The PDK used here is IHP SG13G2 with a modified .lib file: the timing, capacitance and power values were changed, while the .lef, .gds and wire RC files are unchanged. All results below are for the modified .lib, and differ from what the original PDK gives.

--- src/rtl/mul_ctrl.sv ---
// rtl/mul_ctrl.sv - RV32M multiply sequencer: multicycle operand hold, product capture, one-entry product cache
module mul_ctrl #(
    parameter int MUL_CYCLES = 2,
    parameter bit CACHE_EN   = 1'b1
) (
    input  logic        clk,
    input  logic        rst,
    input  logic        start,
    input  logic [1:0]  funct3,
    input  logic [31:0] rs1,
    input  logic [31:0] rs2,
    input  logic        kill,
    output logic        ready,
    output logic        busy,
    output logic        done,
    output logic [31:0] rd_data,
    output logic [31:0] mul_a,
    output logic [31:0] mul_b,
    output logic [1:0]  mul_op,
    input  logic [63:0] mul_f
);

    localparam int CW = (MUL_CYCLES > 1) ? $clog2(MUL_CYCLES) : 1;

    typedef enum logic [1:0] {
        IDLE = 2'd0,
        CALC = 2'd1,
        DONE = 2'd2
    } state_t;

    state_t        state_q, state_d;
    logic [CW-1:0] cnt_q, cnt_d;
    logic [31:0]   mul_a_q, mul_a_d;
    logic [31:0]   mul_b_q, mul_b_d;
    logic [1:0]    mul_op_q, mul_op_d;
    logic          lo_sel_q, lo_sel_d;
    logic [63:0]   prod_q, prod_d;
    logic [31:0]   tag_a_q, tag_a_d;
    logic [31:0]   tag_b_q, tag_b_d;
    logic [1:0]    tag_op_q, tag_op_d;
    logic          cache_vld_q, cache_vld_d;
    logic [31:0]   rd_data_q, rd_data_d;

    logic [1:0]    req_op;
    logic          hit;

    always_comb begin
        req_op = (funct3 == 2'd0) ? 2'd1 : funct3;
        // MUL's low half is identical for every signedness, so it hits on any cached op
        hit    = (CACHE_EN != 1'b0) && cache_vld_q && (rs1 == tag_a_q) && (rs2 == tag_b_q)
                 && ((funct3 == 2'd0) || (req_op == tag_op_q));
    end

    always_comb begin
        state_d     = state_q;
        cnt_d       = cnt_q;
        mul_a_d     = mul_a_q;
        mul_b_d     = mul_b_q;
        mul_op_d    = mul_op_q;
        lo_sel_d    = lo_sel_q;
        prod_d      = prod_q;
        tag_a_d     = tag_a_q;
        tag_b_d     = tag_b_q;
        tag_op_d    = tag_op_q;
        cache_vld_d = cache_vld_q;
        rd_data_d   = rd_data_q;
        case (state_q)
            IDLE, DONE: begin
                if (start && !kill) begin
                    if (hit) begin
                        state_d   = DONE;
                        rd_data_d = (funct3 == 2'd0) ? prod_q[31:0] : prod_q[63:32];
                    end else begin
                        state_d  = CALC;
                        mul_a_d  = rs1;
                        mul_b_d  = rs2;
                        mul_op_d = req_op;
                        lo_sel_d = (funct3 == 2'd0);
                        cnt_d    = CW'(MUL_CYCLES - 1);
                    end
                end else begin
                    state_d = IDLE;
                end
            end
            CALC: begin
                if (kill) begin
                    state_d = IDLE;
                end else if (cnt_q == '0) begin
                    state_d     = DONE;
                    prod_d      = mul_f;
                    tag_a_d     = mul_a_q;
                    tag_b_d     = mul_b_q;
                    tag_op_d    = mul_op_q;
                    cache_vld_d = 1'b1;
                    rd_data_d   = lo_sel_q ? mul_f[31:0] : mul_f[63:32];
                end else begin
                    cnt_d = cnt_q - CW'(1);
                end
            end
            default: state_d = IDLE;
        endcase
    end

    always_ff @(posedge clk or negedge rst) begin
        if (!rst) begin
            state_q     <= IDLE;
            cnt_q       <= '0;
            mul_a_q     <= '0;
            mul_b_q     <= '0;
            mul_op_q    <= 2'd1;
            lo_sel_q    <= 1'b0;
            prod_q      <= '0;
            tag_a_q     <= '0;
            tag_b_q     <= '0;
            tag_op_q    <= '0;
            cache_vld_q <= 1'b0;
            rd_data_q   <= '0;
        end else begin
            state_q     <= state_d;
            cnt_q       <= cnt_d;
            mul_a_q     <= mul_a_d;
            mul_b_q     <= mul_b_d;
            mul_op_q    <= mul_op_d;
            lo_sel_q    <= lo_sel_d;
            prod_q      <= prod_d;
            tag_a_q     <= tag_a_d;
            tag_b_q     <= tag_b_d;
            tag_op_q    <= tag_op_d;
            cache_vld_q <= cache_vld_d;
            rd_data_q   <= rd_data_d;
        end
    end

    assign ready   = (state_q != CALC);
    assign busy    = (state_q == CALC);
    assign done    = (state_q == DONE);
    assign rd_data = rd_data_q;
    assign mul_a   = mul_a_q;
    assign mul_b   = mul_b_q;
    assign mul_op  = mul_op_q;

endmodule

--- config.mk ---
export PLATFORM = ihp-sg13g2
export DESIGN_NAME = mul_ctrl
export DESIGN_NICKNAME = d
export VERILOG_FILES = /design/src/rtl/mul_ctrl.sv
export SDC_FILE = /design/constraint.sdc
export NUM_CORES = 1
export LEC_CHECK = 0
export ABC_AREA = 1
export ABC_CLOCK_PERIOD_IN_PS = 1000
export BUFFER_PORTS_ARGS = -buffer_cell sg13g2_buf_2
export CAP_MARGIN = 20
export CORE_MARGIN = 20
export CORE_UTILIZATION = 57
export CTS_BUF_LIST = sg13g2_buf_16
export DETAILED_ROUTE_END_ITERATION = 10
export HOLD_SLACK_MARGIN = 0.15
export LIB_FILES = /design/modified/sg13g2_stdcell_typ_1p20V_25C.lib
export PLACE_DENSITY = 0.83
export SYNTH_ARGS = -nofsm -noshare
export SYNTH_HDL_FRONTEND = slang
export SYNTH_SLANG_ARGS = --single-unit
--- constraint.sdc ---
create_clock -name clk -period 1 [get_ports clk]
set_clock_uncertainty 0.05 [all_clocks]
set_input_delay 0.05 -clock clk [delete_from_list [all_inputs] [get_ports clk]]
set_output_delay 0.05 -clock clk [all_outputs]
set_load 0.02 [all_outputs]
--- ihp-sg13g2_excerpts/config.mk ---
# Excerpt of ihp-sg13g2/config.mk
# A value set with ?= is a default, which the design's own settings replace.
export DONT_USE_CELLS += \
sg13g2_lgcp_1 \
sg13g2_sighold \
sg13g2_slgcp_1 \
sg13g2_dfrbp_2
export IO_PLACER_V ?= Metal2
export IO_PLACER_H ?= Metal3
export MIN_ROUTING_LAYER    ?= Metal2
export MAX_ROUTING_LAYER    ?= Metal5
--- ihp-sg13g2_excerpts/tech.lef ---
# Excerpt of ihp-sg13g2/lef/sg13g2_tech.lef
LAYER Metal2
  TYPE ROUTING ;
  DIRECTION VERTICAL ;
  PITCH 0.48 ;
  WIDTH 0.20 ;
END Metal2
LAYER Metal3
  TYPE ROUTING ;
  DIRECTION HORIZONTAL ;
  PITCH 0.42 ;
  WIDTH 0.20 ;
END Metal3
LAYER Metal4
  TYPE ROUTING ;
  DIRECTION VERTICAL ;
  PITCH 0.48 ;
  WIDTH 0.20 ;
END Metal4
LAYER Metal5
  TYPE ROUTING ;
  DIRECTION HORIZONTAL ;
  PITCH 0.42 ;
  WIDTH 0.20 ;
END Metal5
# Excerpt of ihp-sg13g2/lef/sg13g2_stdcell.lef
SITE CoreSite
  CLASS CORE ;
  SIZE 0.48 BY 3.78 ;
END CoreSite
--- ihp-sg13g2_excerpts/setRC.tcl ---
# Excerpt of ihp-sg13g2/setRC.tcl
# kohm/um and pF/um, for estimates until the routed wires are extracted.
set_layer_rc -layer Metal2 -resistance 2.53519E-03 -capacitance 1.69121E-04
set_layer_rc -layer Metal3 -resistance 1.54329E-03 -capacitance 1.82832E-04
set_layer_rc -layer Metal4 -resistance 6.31424E-04 -capacitance 1.66454E-04
set_layer_rc -layer Metal5 -resistance 6.84051E-04 -capacitance 8.57431E-05
set_wire_rc -signal -resistance 2.07259E-03 -capacitance 1.73072E-04
set_wire_rc -clock -resistance 2.48603E-03 -capacitance 1.44812E-04
--- ihp-sg13g2_excerpts/modified/cells.lib ---
/* modified .lib (not the original values) */
/* An excerpt, not the whole library; the values are the modified ones that the flow read. Cells:
   for some kinds of gate, the type with the most total area after synthesis (run 1). Some cells of
   the worst setup path after synthesis (run 1) are included. Some of that path's arcs have their
   delay table, with only the index points near the path's slews and loads. Further tables are
   examples, with their first few index points only. Other cells, attributes and tables are omitted.
   */
/* /design/modified/sg13g2_stdcell_typ_1p20V_25C.lib (modified) */
library (sg13g2_stdcell_typ_1p20V_25C) {
  delay_model : table_lookup;
  capacitive_load_unit (1,pf);
  leakage_power_unit : "1pW";
  time_unit : "1ns";
  voltage_unit : "1V";
  nom_voltage : 1.2;
  power_lut_template (POWER_7x7ds1) {
    variable_1 : input_transition_time;
    variable_2 : total_output_net_capacitance;
  }
  lu_table_template (TIMING_DELAY_7x7ds1) {
    variable_1 : input_net_transition;
    variable_2 : total_output_net_capacitance;
  }
  power_lut_template (passive_POWER_7x1ds1) {
    variable_1 : input_transition_time;
  }
  cell (sg13g2_a21oi_1) {
    area : 9.072;
    cell_leakage_power : 188.887;
    pin (Y) {
      direction : "output";
      function : "!((A1*A2)+B1)";
      max_capacitance : 0.3;
      timing () {
        related_pin : "A1";
        timing_sense : negative_unate;
        timing_type : combinational;
        cell_rise (TIMING_DELAY_7x7ds1) {
          index_1 ("0.0186, 0.0966");
          index_2 ("0.001, 0.0234, 0.039");
          values ( \
            "0.0258006, 0.0982867, 0.147805", \
            "0.0399563, 0.116139, 0.16589" \
          );
        }
      }
    }
    pin (A1) {
      direction : "input";
      capacitance : 0.00373726;
    }
    pin (A2) {
      direction : "input";
      capacitance : 0.00378137;
    }
    pin (B1) {
      direction : "input";
      capacitance : 0.00356908;
    }
  }
  cell (sg13g2_and2_1) {
    area : 9.072;
    cell_leakage_power : 284.853;
    pin (X) {
      direction : "output";
      function : "(A*B)";
      max_capacitance : 0.3;
      timing () {
        related_pin : "A";
        timing_sense : positive_unate;
        timing_type : combinational;
        cell_rise (TIMING_DELAY_7x7ds1) {
          index_1 ("0.0186, 0.0966");
          index_2 ("0.001, 0.0234");
          values ( \
            "0.0391155, 0.0796984", \
            "0.0581074, 0.0992645" \
          );
        }
      }
    }
    pin (A) {
      direction : "input";
      capacitance : 0.00282224;
    }
    pin (B) {
      direction : "input";
      capacitance : 0.00281509;
    }
  }
  cell (sg13g2_buf_4) {
    area : 14.5152;
    cell_leakage_power : 512.778;
    pin (X) {
      direction : "output";
      function : "A";
      max_capacitance : 1.2;
    }
    pin (A) {
      direction : "input";
      capacitance : 0.0044796;
    }
  }
  cell (sg13g2_buf_8) {
    area : 23.5872;
    pin (X) {
      direction : "output";
      function : "A";
      max_capacitance : 2.4;
      timing () {
        related_pin : "A";
        timing_sense : positive_unate;
        timing_type : combinational;
        cell_rise (TIMING_DELAY_7x7ds1) {
          index_1 ("0.0186, 0.0966");
          index_2 ("0.001, 0.1872");
          values ( \
            "0.0413441, 0.0952461", \
            "0.0693221, 0.124094" \
          );
        }
      }
    }
    pin (A) {
      direction : "input";
      capacitance : 0.0103646;
    }
  }
  cell (sg13g2_dfrbpq_1) {
    area : 48.9888;
    cell_leakage_power : 1026.14;
    pin (Q) {
      direction : "output";
      function : "IQ";
      max_capacitance : 0.3;
      timing () {
        related_pin : "CLK";
        timing_sense : non_unate;
        timing_type : rising_edge;
        cell_rise (TIMING_DELAY_7x7ds1) {
          index_1 ("0.0186, 0.0966");
          index_2 ("0.001, 0.0234");
          values ( \
            "0.112545, 0.15952", \
            "0.139596, 0.186985" \
          );
        }
      }
    }
    pin (CLK) {
      direction : "input";
      capacitance : 0.00371137;
      internal_power () {
        rise_power (passive_POWER_7x1ds1) {
          index_1 ("0.0186, 0.0966, 0.174");
          values ( \
            "0.00751182, 0.00724914, 0.00726709" \
          );
        }
      }
    }
    pin (D) {
      direction : "input";
      capacitance : 0.00190229;
    }
    pin (RESET_B) {
      direction : "input";
      capacitance : 0.00681612;
    }
    ff (IQ,IQN) {
      clear : "RESET_B'";
      clocked_on : "CLK";
      next_state : "D";
    }
  }
  cell (sg13g2_inv_1) {
    area : 5.4432;
    cell_leakage_power : 162.548;
    pin (Y) {
      direction : "output";
      function : "!(A)";
      max_capacitance : 0.3;
      timing () {
        related_pin : "A";
        timing_sense : negative_unate;
        timing_type : combinational;
        cell_rise (TIMING_DELAY_7x7ds1) {
          index_1 ("0.0186, 0.0966");
          index_2 ("0.001, 0.0234, 0.039");
          values ( \
            "0.0117219, 0.0483912, 0.0730381", \
            "0.022705, 0.072606, 0.0982349" \
          );
        }
      }
    }
    pin (A) {
      direction : "input";
      capacitance : 0.00341227;
    }
  }
  cell (sg13g2_mux2_1) {
    area : 18.144;
    cell_leakage_power : 679.896;
    pin (X) {
      direction : "output";
      function : "(!S*A0)+(S*A1)";
      max_capacitance : 0.3;
      timing () {
        related_pin : "A0";
        timing_sense : positive_unate;
        timing_type : combinational;
        cell_rise (TIMING_DELAY_7x7ds1) {
          index_1 ("0.0186, 0.0966");
          index_2 ("0.001, 0.0234");
          values ( \
            "0.0762072, 0.144328", \
            "0.110464, 0.178905" \
          );
        }
      }
      internal_power () {
        related_pin : "S";
        rise_power (POWER_7x7ds1) {
          index_1 ("0.0186, 0.0966, 0.174");
          index_2 ("0.001, 0.0234");
          values ( \
            "0.00735218, 0.00766047", \
            "0.0072782, 0.00757085", \
            "0.00725293, 0.00748823" \
          );
        }
      }
    }
    pin (A0) {
      direction : "input";
      capacitance : 0.00283616;
    }
    pin (A1) {
      direction : "input";
      capacitance : 0.0029423;
    }
    pin (S) {
      direction : "input";
      capacitance : 0.00515132;
    }
  }
  cell (sg13g2_nand2_1) {
    area : 7.2576;
    cell_leakage_power : 112.119;
    pin (Y) {
      direction : "output";
      function : "!(A*B)";
      max_capacitance : 0.3;
      internal_power () {
        related_pin : "B";
        rise_power (POWER_7x7ds1) {
          index_1 ("0.0186, 0.0966");
          index_2 ("0.001, 0.0234");
          values ( \
            "0.00126598, 0.00136173", \
            "0.00116697, 0.00127338" \
          );
        }
      }
    }
    pin (A) {
      direction : "input";
      capacitance : 0.00285707;
    }
    pin (B) {
      direction : "input";
      capacitance : 0.00294834;
    }
  }
  cell (sg13g2_nand3_1) {
    area : 9.072;
    pin (Y) {
      direction : "output";
      function : "!(A*B*C)";
      max_capacitance : 0.3;
      timing () {
        related_pin : "A";
        timing_sense : negative_unate;
        timing_type : combinational;
        cell_fall (TIMING_DELAY_7x7ds1) {
          index_1 ("0.0186, 0.0966");
          index_2 ("0.001, 0.0234, 0.039");
          values ( \
            "0.0289935, 0.11896, 0.180382", \
            "0.0458176, 0.143273, 0.205045" \
          );
        }
      }
    }
    pin (A) {
      direction : "input";
      capacitance : 0.00285097;
    }
    pin (B) {
      direction : "input";
      capacitance : 0.0029794;
    }
    pin (C) {
      direction : "input";
      capacitance : 0.00294938;
    }
  }
  cell (sg13g2_nor2_1) {
    area : 7.2576;
    cell_leakage_power : 108.63;
    pin (Y) {
      direction : "output";
      function : "!(A+B)";
      max_capacitance : 0.3;
    }
    pin (A) {
      direction : "input";
      capacitance : 0.00307109;
    }
    pin (B) {
      direction : "input";
      capacitance : 0.00294825;
    }
  }
  cell (sg13g2_nor2_2) {
    area : 10.8864;
    pin (Y) {
      direction : "output";
      function : "!(A+B)";
      max_capacitance : 0.3;
      timing () {
        related_pin : "B";
        timing_sense : negative_unate;
        timing_type : combinational;
        cell_rise (TIMING_DELAY_7x7ds1) {
          index_1 ("0.0186, 0.0966");
          index_2 ("0.001, 0.0234");
          values ( \
            "0.0260912, 0.0834264", \
            "0.0433313, 0.111923" \
          );
        }
      }
    }
    pin (A) {
      direction : "input";
      capacitance : 0.00586135;
    }
    pin (B) {
      direction : "input";
      capacitance : 0.00566036;
    }
  }
  cell (sg13g2_o21ai_1) {
    area : 9.072;
    cell_leakage_power : 258.346;
    pin (Y) {
      direction : "output";
      function : "!((A1+A2)*B1)";
      max_capacitance : 0.3;
      timing () {
        related_pin : "A1";
        timing_sense : negative_unate;
        timing_type : combinational;
        cell_rise (TIMING_DELAY_7x7ds1) {
          index_1 ("0.0186, 0.0966");
          index_2 ("0.001, 0.0234, 0.039");
          values ( \
            "0.0594889, 0.199028, 0.294576", \
            "0.08486, 0.227868, 0.323668" \
          );
        }
      }
    }
    pin (A1) {
      direction : "input";
      capacitance : 0.00498989;
    }
    pin (A2) {
      direction : "input";
      capacitance : 0.00494409;
    }
    pin (B1) {
      direction : "input";
      capacitance : 0.00475025;
    }
  }
  cell (sg13g2_or2_1) {
    area : 9.072;
    cell_leakage_power : 173.491;
    pin (X) {
      direction : "output";
      function : "(A+B)";
      max_capacitance : 0.3;
      timing () {
        related_pin : "A";
        timing_sense : positive_unate;
        timing_type : combinational;
        cell_rise (TIMING_DELAY_7x7ds1) {
          index_1 ("0.0186, 0.0966, 0.174");
          index_2 ("0.001, 0.0234");
          values ( \
            "0.0332564, 0.0721812", \
            "0.0551829, 0.0944165", \
            "0.0693232, 0.10907" \
          );
        }
      }
    }
    pin (A) {
      direction : "input";
      capacitance : 0.00283906;
    }
    pin (B) {
      direction : "input";
      capacitance : 0.00264169;
    }
  }
  cell (sg13g2_xnor2_1) {
    area : 14.5152;
    cell_leakage_power : 257.092;
    pin (Y) {
      direction : "output";
      function : "!(A^B)";
      max_capacitance : 0.3;
      timing () {
        related_pin : "A";
        timing_sense : non_unate;
        timing_type : combinational;
        cell_rise (TIMING_DELAY_7x7ds1) {
          index_1 ("0.0186, 0.0966, 0.174");
          index_2 ("0.001, 0.0234, 0.039");
          values ( \
            "0.0288299, 0.0987999, 0.146464", \
            "0.043427, 0.115849, 0.163706", \
            "0.052495, 0.130575, 0.178845" \
          );
        }
      }
    }
    pin (A) {
      direction : "input";
      capacitance : 0.00820781;
    }
    pin (B) {
      direction : "input";
      capacitance : 0.00742893;
    }
  }
}
# results with the modified .lib
# Cells and area after synthesis (run 1), for the excerpt's cell types

Instances and area:

| cell type        | number | area (um2) |
|---|---|---|
| dfrbpq_1         | 233    | 11414.4 |
| nand2_1          | 363    | 2634.5 |
| mux2_1           | 93     | 1687.4 |
| nand3_1          | 140    | 1270.1 |
| o21ai_1          | 134    | 1215.6 |
| inv_1            | 170    | 925.3 |
| a21oi_1          | 40     | 362.9 |
| nor2_1           | 40     | 290.3 |
| buf_4            | 18     | 261.3 |
| xnor2_1          | 17     | 246.8 |
| nor2_2           | 22     | 239.5 |
| buf_8            | 9      | 212.3 |
| and2_1           | 3      | 27.2 |
| or2_1            | 1      | 9.1 |
| other types (11) | 156    | 1522.2 |
| total            | 1439   | 22318.9 |

# Slew, load and delay along the worst setup path after synthesis (run 1)

No wires, ideal clock.

Path type: flip-flop to flip-flop
Launch clock arrival: 0.0000 ns

Arc by arc:

| cell type | pins     | transitions  | slew at the input (ns) | fanout | load (pF) | arc delay (ns) |
|---|---|---|---|---|---|---|
| dfrbpq_1  | CLK -> Q | rise -> rise | 0.0000                 | 4      | 0.0159    | 0.1373 |
| nand2b_1  | A_N -> Y | rise -> rise | 0.0536                 | 1      | 0.0029    | 0.0479 |
| nand2_1   | A -> Y   | rise -> fall | 0.0170                 | 1      | 0.0055    | 0.0320 |
| nor2_2    | B -> Y   | fall -> rise | 0.0288                 | 1      | 0.0031    | 0.0338 |
| nand2_1   | B -> Y   | rise -> fall | 0.0275                 | 1      | 0.0055    | 0.0376 |
| nor2_2    | B -> Y   | fall -> rise | 0.0296                 | 1      | 0.0031    | 0.0340 |
| nand2_1   | B -> Y   | rise -> fall | 0.0277                 | 1      | 0.0055    | 0.0376 |
| nor2_2    | B -> Y   | fall -> rise | 0.0296                 | 1      | 0.0029    | 0.0335 |
| nand3_1   | A -> Y   | rise -> fall | 0.0271                 | 1      | 0.0043    | 0.0442 |
| buf_4     | A -> X   | fall -> fall | 0.0405                 | 6      | 0.0207    | 0.0641 |
| nand2_2   | A -> Y   | fall -> rise | 0.0232                 | 1      | 0.0105    | 0.0235 |
| buf_8     | A -> X   | rise -> rise | 0.0250                 | 6      | 0.0574    | 0.0600 |
| buf_8     | A -> X   | rise -> rise | 0.0310                 | 10     | 0.0471    | 0.0592 |
| buf_16    | A -> X   | rise -> rise | 0.0275                 | 10     | 0.0563    | 0.0527 |
| nand2_2   | A -> Y   | rise -> fall | 0.0209                 | 1      | 0.0054    | 0.0252 |
| nand2_2   | A -> Y   | fall -> rise | 0.0239                 | 1      | 0.0019    | 0.0152 |

Arrival: 0.7377 ns
Required time: 0.8678 ns
Path slack: 0.1302 ns

# results with the modified .lib
==> results_dict.tcl, run 1 <==
set metrics [dict create \
    outcome "finished with violations" \
    failed_checks "setup timing" \
    gpl.final_weighted_congestion 0.572 \
    max_freq_mhz 904 \
    hp-class "register to register" \
    dp_hpwl_um 41900 \
    synth_nets 1573 \
    die_w_um 238 \
    die_h_um 238 \
    crit_path_max_fanout 8 \
    crit_type "input port to register" \
    synthXorXnorAreaFrac_pct 1.89 \
    critPathLaunchType "input port" \
    fillers 1317 \
    synth.ff_latch_count 233 \
    drive_above_1_share_pct 27.4 \
    multiInputGateArea_sq_mm 0.00945 \
    grt_pass1_wl_um 90900 \
    setup_viol 102 \
    worstPathRequired_ns 1.05 \
    cts_tree "built" \
    fin_ws_ns -0.106 \
    grt_use_total_pct 13.8 \
    worstMarginPinSlew_ns 0.223 \
    cp_data_arrival_time_ns 1.16 \
    synth-compound-area-share_pct 7.12 \
    p_clk_share_pct 29.1 \
    hold_violations 0 \
    grt_max_degree 9 \
    clkSinkCount 233 \
    syn_inst 1439 \
    seq_area_sq_mm 0.0114 \
    synthToLayoutAreaGrowth_pct 37.1 \
    start_util_pct 58.7 \
    p_switching_mw 10.7 \
    slew_headroom_pct 91.1 \
    core_area_sq_mm 0.0380 \
    max_cap_viol_count 0 \
    ys_seq_area_share_pct 51.1 \
    ir_worst_vdd_uv 19000 \
    sequentialPowerShare_pct 43.7 \
    netlist_area_sq_mm 0.0223 \
    clockBufferDepth 3 \
    drc 0 \
    fin_crit_ns 1.11 \
    wl_per_cell_um 32.1 \
    p_int_mw 21.2 \
    synth_top_cell_by_area "dfrbpq_1" \
    grt_overflow_total 0 \
    synth_ff_type "dfrbpq_1" \
    power.share.combinational_pct 27.1 \
    rows 51 \
    port_buffers 234 \
    io_pins 235 \
    fin_crit_sh_pct 111 \
    drtIter0Drc 1125 \
    synth_top_area_share_pct 51.1 \
    vias_per_cell 6.36 \
    cts_inserted_buffers 39 \
    antenna_found_initial 0 \
    finalMaxSlewViolations 0 \
    syn_area_per_cell_sq_um 15.5 \
    die_area_sq_mm 0.0566 \
    wirelength_um 63900 \
    drv_fanout 0 \
    grt_pass1_vias 12000 \
    hold_ws_ns 0.154 \
    synthDistinctLibCells 25 \
    synth_mux_area_share_pct 7.56 \
    total_power_mw 31.9 \
    clock_latency_ns 0.20 \
    drt_first_pass_iters 5 \
    nWellTaps 0 \
    ctsRootBufferMaster "buf_16" \
    rsz0062_at_grt "yes" \
    end_kind "register" \
    antenna_cells 0 \
    powerDensity_mw_per_mm2 1040 \
    vias 12700 \
    clk_pin_slew_worst_paths_ns 0.02 \
    r2r_slack_ns -0.08 \
    p_sw_share_pct 33.6 \
    nets 2126 \
    htreeDepth 3 \
    synth_comb_area_leader "simple AND/OR/NAND/NOR gates" \
    ant_nets 0 \
    synth_area_leaders "dfrbpq_1 (51%), nand2_1 (12%), mux2_1 (7.6%), nand3_1 (5.7%), o21ai_1 (5.4%)" \
    power_leakage_nw 1650 \
    yosys.area_share.simple_pct 24.0 \
    yosys_warnings 1 \
]
==> per-layer routing <==
layer   up-vias  global-route usage, %  wire (um)
Metal3      816                   19.3      24600
Metal1     5887                      -          -
Metal4        7                   1.13       5750
Metal5        -                      0         18
Metal2     5972                   37.0      33600
==> power by group through the flow <==
| stage | Clock [mW] | Sequential, mW | Combinational, mW |
|---|---|---|---|
| after floorplan | 0 | 13.8 | 4.04 |
| after global placement | 0 | 13.6 | 7.21 |
| after detailed placement | 0 | 13.7 | 7.43 |
| after CTS | 9.22 | 13.7 | 7.96 |
| after global routing | 9.59 | 14.2 | 9.37 |
| final | 9.29 | 13.9 | 8.65 |
==> cell type report <==
| class | instances | area share [%] |
|---|---|---|
| flip-flops and latches | 233 | 37.4 |
| multi-input cells | 956 | 30.9 |
| repair buffers | 591 | 22.4 |
| clock buffers | 42 | 6.22 |
| inverters | 171 | 3.05 |
| clock inverters | 1 | 0.0178 |
==> synthesized netlist by cell type (2+ instances only) <==
cell / n
nand2_1: 363
buf_8: 9
a21oi_1: 40
and2_1: 3
nor3_1: 2
nor2_2: 22
nand2_2: 28
o21ai_1: 134
nand2b_1: 54
xor2_1: 12
nor2_1: 40
xnor2_1: 17
nand3_1: 140
buf_4: 18
nand4_1: 5
mux2_1: 93
dfrbpq_1: 233
buf_2: 19
buf_1: 32
inv_1: 170
==> layout by cell type (no fill, tap or decap), types with 28 or more instances in the layout <==
| cell type | count |
|---|---|
| buf_2 | 281 |
| nand2_1 | 276 |
| dfrbpq_1 | 216 |
| inv_1 | 171 |
| nand3_1 | 140 |
| o21ai_1 | 134 |
| dlygate4sd3_1 | 134 |
| buf_1 | 123 |
| nand2_2 | 115 |
| mux2_1 | 93 |
| nand2b_1 | 49 |
| buf_16 | 49 |
| a21oi_1 | 36 |
| nor2_1 | 34 |
| nor2_2 | 28 |
| buf_8 | 28 |
==> repair_timing <==
action,CTS,global route
hold buffers,134,1
setup buffers,8,14
endpoints found under the setup margin,91,125
resized for setup,46,130
hold endpoints to repair,198,1
cloned,0,0
pin swaps,18,38
==> cell families (layout without fill, tap and decap cells) <==
logic type / after synthesis / count (layout)
multiplexers: 93 / 93
buffers and inverters: 250 / 805
AND/OR/NAND/NOR: 659 / 659
flip-flops: 233 / 233
AO/OA/AOI/OAI: 175 / 175
XOR/XNOR: 29 / 29
==> critical path, cell delays in order <==
cell	delay, ns
dlygate4sd3_1	0.27
buf_2	0.07
xnor2_1	0.09
nand4_1	0.09
inv_1	0.02
nand2_1	0.06
nor2_2	0.06
nand3_1	0.08
buf_4	0.08
nand2_2	0.05
buf_8	0.09
buf_16	0.06
nand2_2	0.04
nand2_2	0.02
==> metrics by stage <==
stage / utilization [%] / setup WS [ns] / setup TNS [ns] / cells / area [sq um]
detailed placement: 67.1 / -0.104 / -3.64 / 1800 / 25500
finish: 80.5 / -0.106 / -6.78 / 1994 / 30600
floorplan: - / 0.130 / 0 / 1439 / 22300
CTS: 78.7 / -0.00789 / -0.0272 / 1985 / 29900
global placement: 67.1 / -0.0586 / -1.59 / 1800 / 25500
global route: 80.5 / -0.124 / -8.11 / 1994 / 30600
==> state kept, by name, indices dropped and copies added (netlist names), 32 cells and up <==
name,cells
prod_q,64
tag_b_q,32
tag_a_q,32
mul_b,32
rd_data,32
mul_a,32
==> path summary, 6_finish.rpt <==
| kind | from | to | cells after the start |
|---|---|---|---|
| max | rs1[5] | mul_b[22] | 14 |
| min | rd_data[26] | rd_data[26] | 2 |
| max reg2reg | tag_a_q[24] | mul_b[22] | 15 |
| min reg2reg | rd_data[26] | rd_data[26] | 2 |
| max in group asynchronous | rst | tag_a_q[5] | 5 |
| min in group asynchronous | rst | prod_q[14] | 2 |
Note: power is estimated with default switching activity, not from simulation.
==> inputs of run 2 (changes only) <==
BUFFER_PORTS_ARGS = -buffer_cell sg13g2_buf_4   (was -buffer_cell sg13g2_buf_2)
# results with the modified .lib
==> results_dict.tcl, run 2 (synthesized netlist as in run 1, its figures left out) <==
set metrics [dict create \
    outcome "finished with violations" \
    failed_checks "setup timing" \
    io_pins 235 \
    nWellTaps 0 \
    max_freq_mhz 904 \
    placed_area_sq_mm 0.0268 \
    p_sw_share_pct 33.5 \
    fin_ws_ns -0.106 \
    hp-class "register to register" \
    crit_path_max_fanout 8 \
    worstPathRequired_ns 1.06 \
    p_clk_share_pct 28.7 \
    vias 12700 \
    crit_type "input port to register" \
    grt_use_total_pct 14.2 \
    nets 2107 \
    die_area_sq_mm 0.0566 \
    design_area_sq_mm 0.0319 \
    max_cap_viol_count 0 \
    seq_area_sq_mm 0.0114 \
    cts_inserted_buffers 39 \
    antenna_found_initial 0 \
    port_buffers 234 \
    power.share.combinational_pct 28.2 \
    core_area_sq_mm 0.0380 \
    dp_cells 1788 \
    drtIter0Drc 1293 \
    die_h_um 238 \
    power_leakage_nw 1560 \
    grt_pass1_vias 12100 \
    grt_pass1_wl_um 93300 \
    critPathLaunchType "input port" \
    cts_tree "built" \
    die_w_um 238 \
    clkSinkCount 233 \
    largest_reg_flops 64 \
    clk_pin_slew_worst_paths_ns 0.02 \
    drc 0 \
    final_cell_mix "nand2_1 (268), buf_4 (246), dfrbpq_1 (222)" \
    synthToLayoutAreaGrowth_pct 42.7 \
    ctsRootBufferMaster "buf_16" \
    mostFrequentLayoutCell "nand2_1" \
    drv_fanout 0 \
    rsz0062_at_grt "yes" \
    drt_first_pass_iters 5 \
    cp_data_arrival_time_ns 1.16 \
    fillers 1135 \
    slew_headroom_pct 91.0 \
    place_worst_setup_slack_ns -0.0237 \
    multiInputGateArea_sq_mm 0.00952 \
    ant_nets 0 \
    start_util_pct 58.7 \
    layout.cells.non_filler 1975 \
    gpl.final_weighted_congestion 0.568 \
    wirelength_um 65200 \
    fin_crit_sh_pct 111 \
    p_int_mw 21.6 \
    drive_above_1_share_pct 27.9 \
    ir_worst_vdd_uv 27300 \
    worstMarginPinSlew_ns 0.226 \
    grt_overflow_total 0 \
    dp_hpwl_um 42900 \
    rows 51 \
    sequentialPowerShare_pct 43.1 \
    powerDensity_mw_per_mm2 1020 \
    p_switching_mw 10.9 \
    hold_ws_ns 0.153 \
    hold_violations 0 \
    wl_per_cell_um 33.0 \
    fin_crit_ns 1.11 \
    clock_latency_ns 0.19 \
    vias_per_cell 6.43 \
    top_register "prod_q" \
    setup_viol 100 \
    end_kind "register" \
    clockBufferDepth 3 \
    grt_max_degree 9 \
    finalMaxSlewViolations 0 \
    htreeDepth 3 \
    antenna_cells 0 \
]
run 2: repair_timing:
action,CTS,global route
setup endpoints to repair,70,101
hold buffers,133,5
pin swaps,5,26
setup buffers,2,7
endpoints found under the hold margin,204,5
gates resized for setup,20,165
run 2: path summary, 6_finish.rpt:
| path | start | end | slack, ns | cells past startpoint |
|---|---|---|---|---|
| min in group asynchronous | rst | prod_q[18] | 0.34 | 3 |
| hold / removal | rd_data[1] | rd_data[1] | 0.15 | 2 |
| max in group asynchronous | rst | rd_data[9] | 0.24 | 5 |
| setup / recovery | rs1[29] | mul_b[10] | -0.11 | 14 |
| hold reg to reg | rd_data[1] | rd_data[1] | 0.15 | 2 |
| setup reg to reg | tag_b_q[13] | mul_b[10] | -0.05 | 12 |
run 2: routing by layer:
metal	global-route usage, %	vias up	wire (um)
Metal2	38.6	6059	34300
Metal3	19.7	771	25200
Metal4	0.838	4	5670
Metal1	-	5864	-
Metal5	0	-	24
run 2: final cells by class:
| cell class | count | area share, % |
|---|---|---|
| flip-flops and latches | 233 | 35.9 |
| multi-input cells | 956 | 29.9 |
| repair buffers | 572 | 25.3 |
| clock buffers | 42 | 5.98 |
| inverters | 171 | 2.93 |
| clock inverters | 1 | 0.0171 |
run 2: critical path: stages:
cell and delay (ns):
dlygate4sd3_1 0.27, buf_4 0.07, nand2b_1 0.06, nand4_1 0.10
nor2_2 0.06, nand2_1 0.05, nor2_1 0.07, nand3_1 0.07
buf_4 0.08, nand2_2 0.05, buf_8 0.09, buf_16 0.06
nand2_2 0.03, nand2_2 0.02
run 2: per-stage QoR:
step	total power [mW]	utilization, %	TNS [ns]
finish	32.6	83.8	-7.78
global route	33.8	83.8	-7.26
CTS	31.4	81.5	0
detailed placement	21.7	70.4	-0.576
global placement	21.3	70.4	0
floorplan	17.8	-	0
run 2: power by group through the flow:
stage,combinational (mW),clock [mW],sequential (mW)
after floorplan,4.04,0,13.8
after global placement,7.64,0,13.7
after detailed placement,7.89,0,13.8
after CTS,8.36,9.22,13.8
after global routing,9.85,9.63,14.3
final,9.17,9.34,14.0
==> inputs of run 3 (changes only) <==
ABC_CLOCK_PERIOD_IN_PS = 1200   (was 1000)
clock period = 1.2 ns   (was 1 ns; I/O delays follow)
# results with the modified .lib
==> results_dict.tcl, run 3 (synthesized netlist as in run 1, its figures left out) <==
set metrics [dict create \
    outcome "finished, final reports clean" \
    clkSinkCount 233 \
    antenna_found_initial 0 \
    drive_above_1_share_pct 18.7 \
    grt_max_degree 9 \
    drtIter0Drc 1040 \
    clockBufferDepth 3 \
    powerDensity_mw_per_mm2 866 \
    fillers 1331 \
    worstMarginPinSlew_ns 0.222 \
    tns_ns 0 \
    wirelength_um 60300 \
    mostFrequentLayoutCell "nand2_1" \
    cts_tree "built" \
    largest_reg_flops 64 \
    grt_overflow_total 0 \
    rsz0062_at_grt "no" \
    r2r_slack_ns 0.07 \
    hp-start "mul_b[17]" \
    placed_area_sq_mm 0.0263 \
    wl_per_cell_um 30.9 \
    rows 51 \
    setup_viol 0 \
    grt_pass1_vias 11900 \
    clk_pin_slew_worst_paths_ns 0.02 \
    slew_headroom_pct 91.2 \
    port_buffers 234 \
    clock_latency_ns 0.19 \
    r2r-start "tag_b_q[3]" \
    dp_hpwl_um 42400 \
    drc 0 \
    power_leakage_nw 1690 \
    grt_use_total_pct 13.7 \
    hp-class "register to register" \
    die_w_um 238 \
    crit_type "input port to register" \
    fin_crit_ns 1.16 \
    grt_pass1_wl_um 90300 \
    fin_crit_sh_pct 96.9 \
    top_register "prod_q" \
    ant_nets 0 \
    synthToLayoutAreaGrowth_pct 36.2 \
    die_area_sq_mm 0.0566 \
    cp_data_arrival_time_ns 1.22 \
    finalMaxSlewViolations 0 \
    max_cap_viol_count 0 \
    drt_first_pass_iters 4 \
    max_freq_mhz 860 \
    design_area_sq_mm 0.0304 \
    cts_inserted_buffers 39 \
    io_pins 235 \
    nWellTaps 0 \
    gpl.final_weighted_congestion 0.571 \
    antenna_cells 0 \
    nets 2081 \
    ctsRootBufferMaster "buf_16" \
    hold_violations 0 \
    drv_fanout 0 \
    end_kind "register" \
    crit_path_max_fanout 8 \
    multiInputGateArea_sq_mm 0.00905 \
    setup.worst_path.start "rs2[2]" \
    seq_area_sq_mm 0.0114 \
    vias_per_cell 6.27 \
    die_h_um 238 \
    ir_worst_vdd_uv 28000 \
    critPathLaunchType "input port" \
    htreeDepth 3 \
    core_area_sq_mm 0.0380 \
    worstPathRequired_ns 1.26 \
    start_util_pct 58.7 \
    final_cell_mix "nand2_1 (363), buf_4 (240), dfrbpq_1 (233)" \
    vias 12200 \
]
[run 3: changes by cell type in the layout (fill, tap and decap cells not counted), sizes merged]
cell and change:
dlygate4sd2 -5, buf -21
[run 3: stage by stage]
stage / hold WS (ns) / total power [mW] / setup slack (ns) / cells / util, %
floorplan: 0.0798 / 14.8 / 0.330 / 1439 / -
global placement: 0.133 / 17.7 / 0.0484 / 1772 / 69.2
detailed placement: 0.135 / 18.0 / 0.0107 / 1772 / 69.2
CTS: 0.153 / 26.0 / 0.000655 / 1948 / 79.9
global route: 0.166 / 27.4 / 0.00175 / 1949 / 79.9
finish: 0.156 / 26.3 / 0.0366 / 1949 / 79.9
[run 3: path summary, 6_finish.rpt]
kind,to,cells past startpoint
max,mul_a[15],17
min reg2reg,mul_b[17],2
max in group asynchronous,prod_q[3],4
min in group asynchronous,prod_q[18],3
max reg2reg,mul_a[15],13
min,mul_b[17],2
[run 3: worst max-delay path, stage by stage]
cell	delay, ns
buf_4	0.05
dlygate4sd3_1	0.29
inv_2	0.02
nand2_1	0.03
nand2_1	0.04
nor2_2	0.05
nand2_1	0.04
nor2_2	0.05
nand2_1	0.05
nor2_2	0.04
nand3_1	0.06
buf_4	0.07
buf_1	0.09
buf_4	0.08
buf_1	0.10
nand3_1	0.04
nand2_1	0.04
[run 3: where the power goes]
part | switching [mW] | internal (mW)
clock network | 2.92 | 4.81
logic | 4.01 | 2.99
registers | 1.65 | 9.94
[run 3: metal layers]
metal   up-vias  routed length [um]  share of wire [%]  global-route usage [%]
Metal5        -                  41              0.068                       0
Metal4        4                4800                8.0                   0.732
Metal3      642               23800                 39                    18.9
Metal2     5762               31700                 53                    37.4
Metal1     5808                   -                  -                       -
[run 3: area by class of cell]
class                      count  share of cell area, %
clock buffer                  42                   6.27
clock inverter                 1                 0.0179
inverter                     171                   3.07
multi-input combinational    956                   29.8
sequential                   233                   37.5
timing repair buffer         546                   23.4
[run 3: repair_timing]
item | in CTS | in global routing
endpoints found under the setup margin | 0 | 91
endpoints found under the hold margin | 203 | 0
gates resized for setup | 0 | 1
setup buffers | 0 | 1
hold buffers | 133 | 0
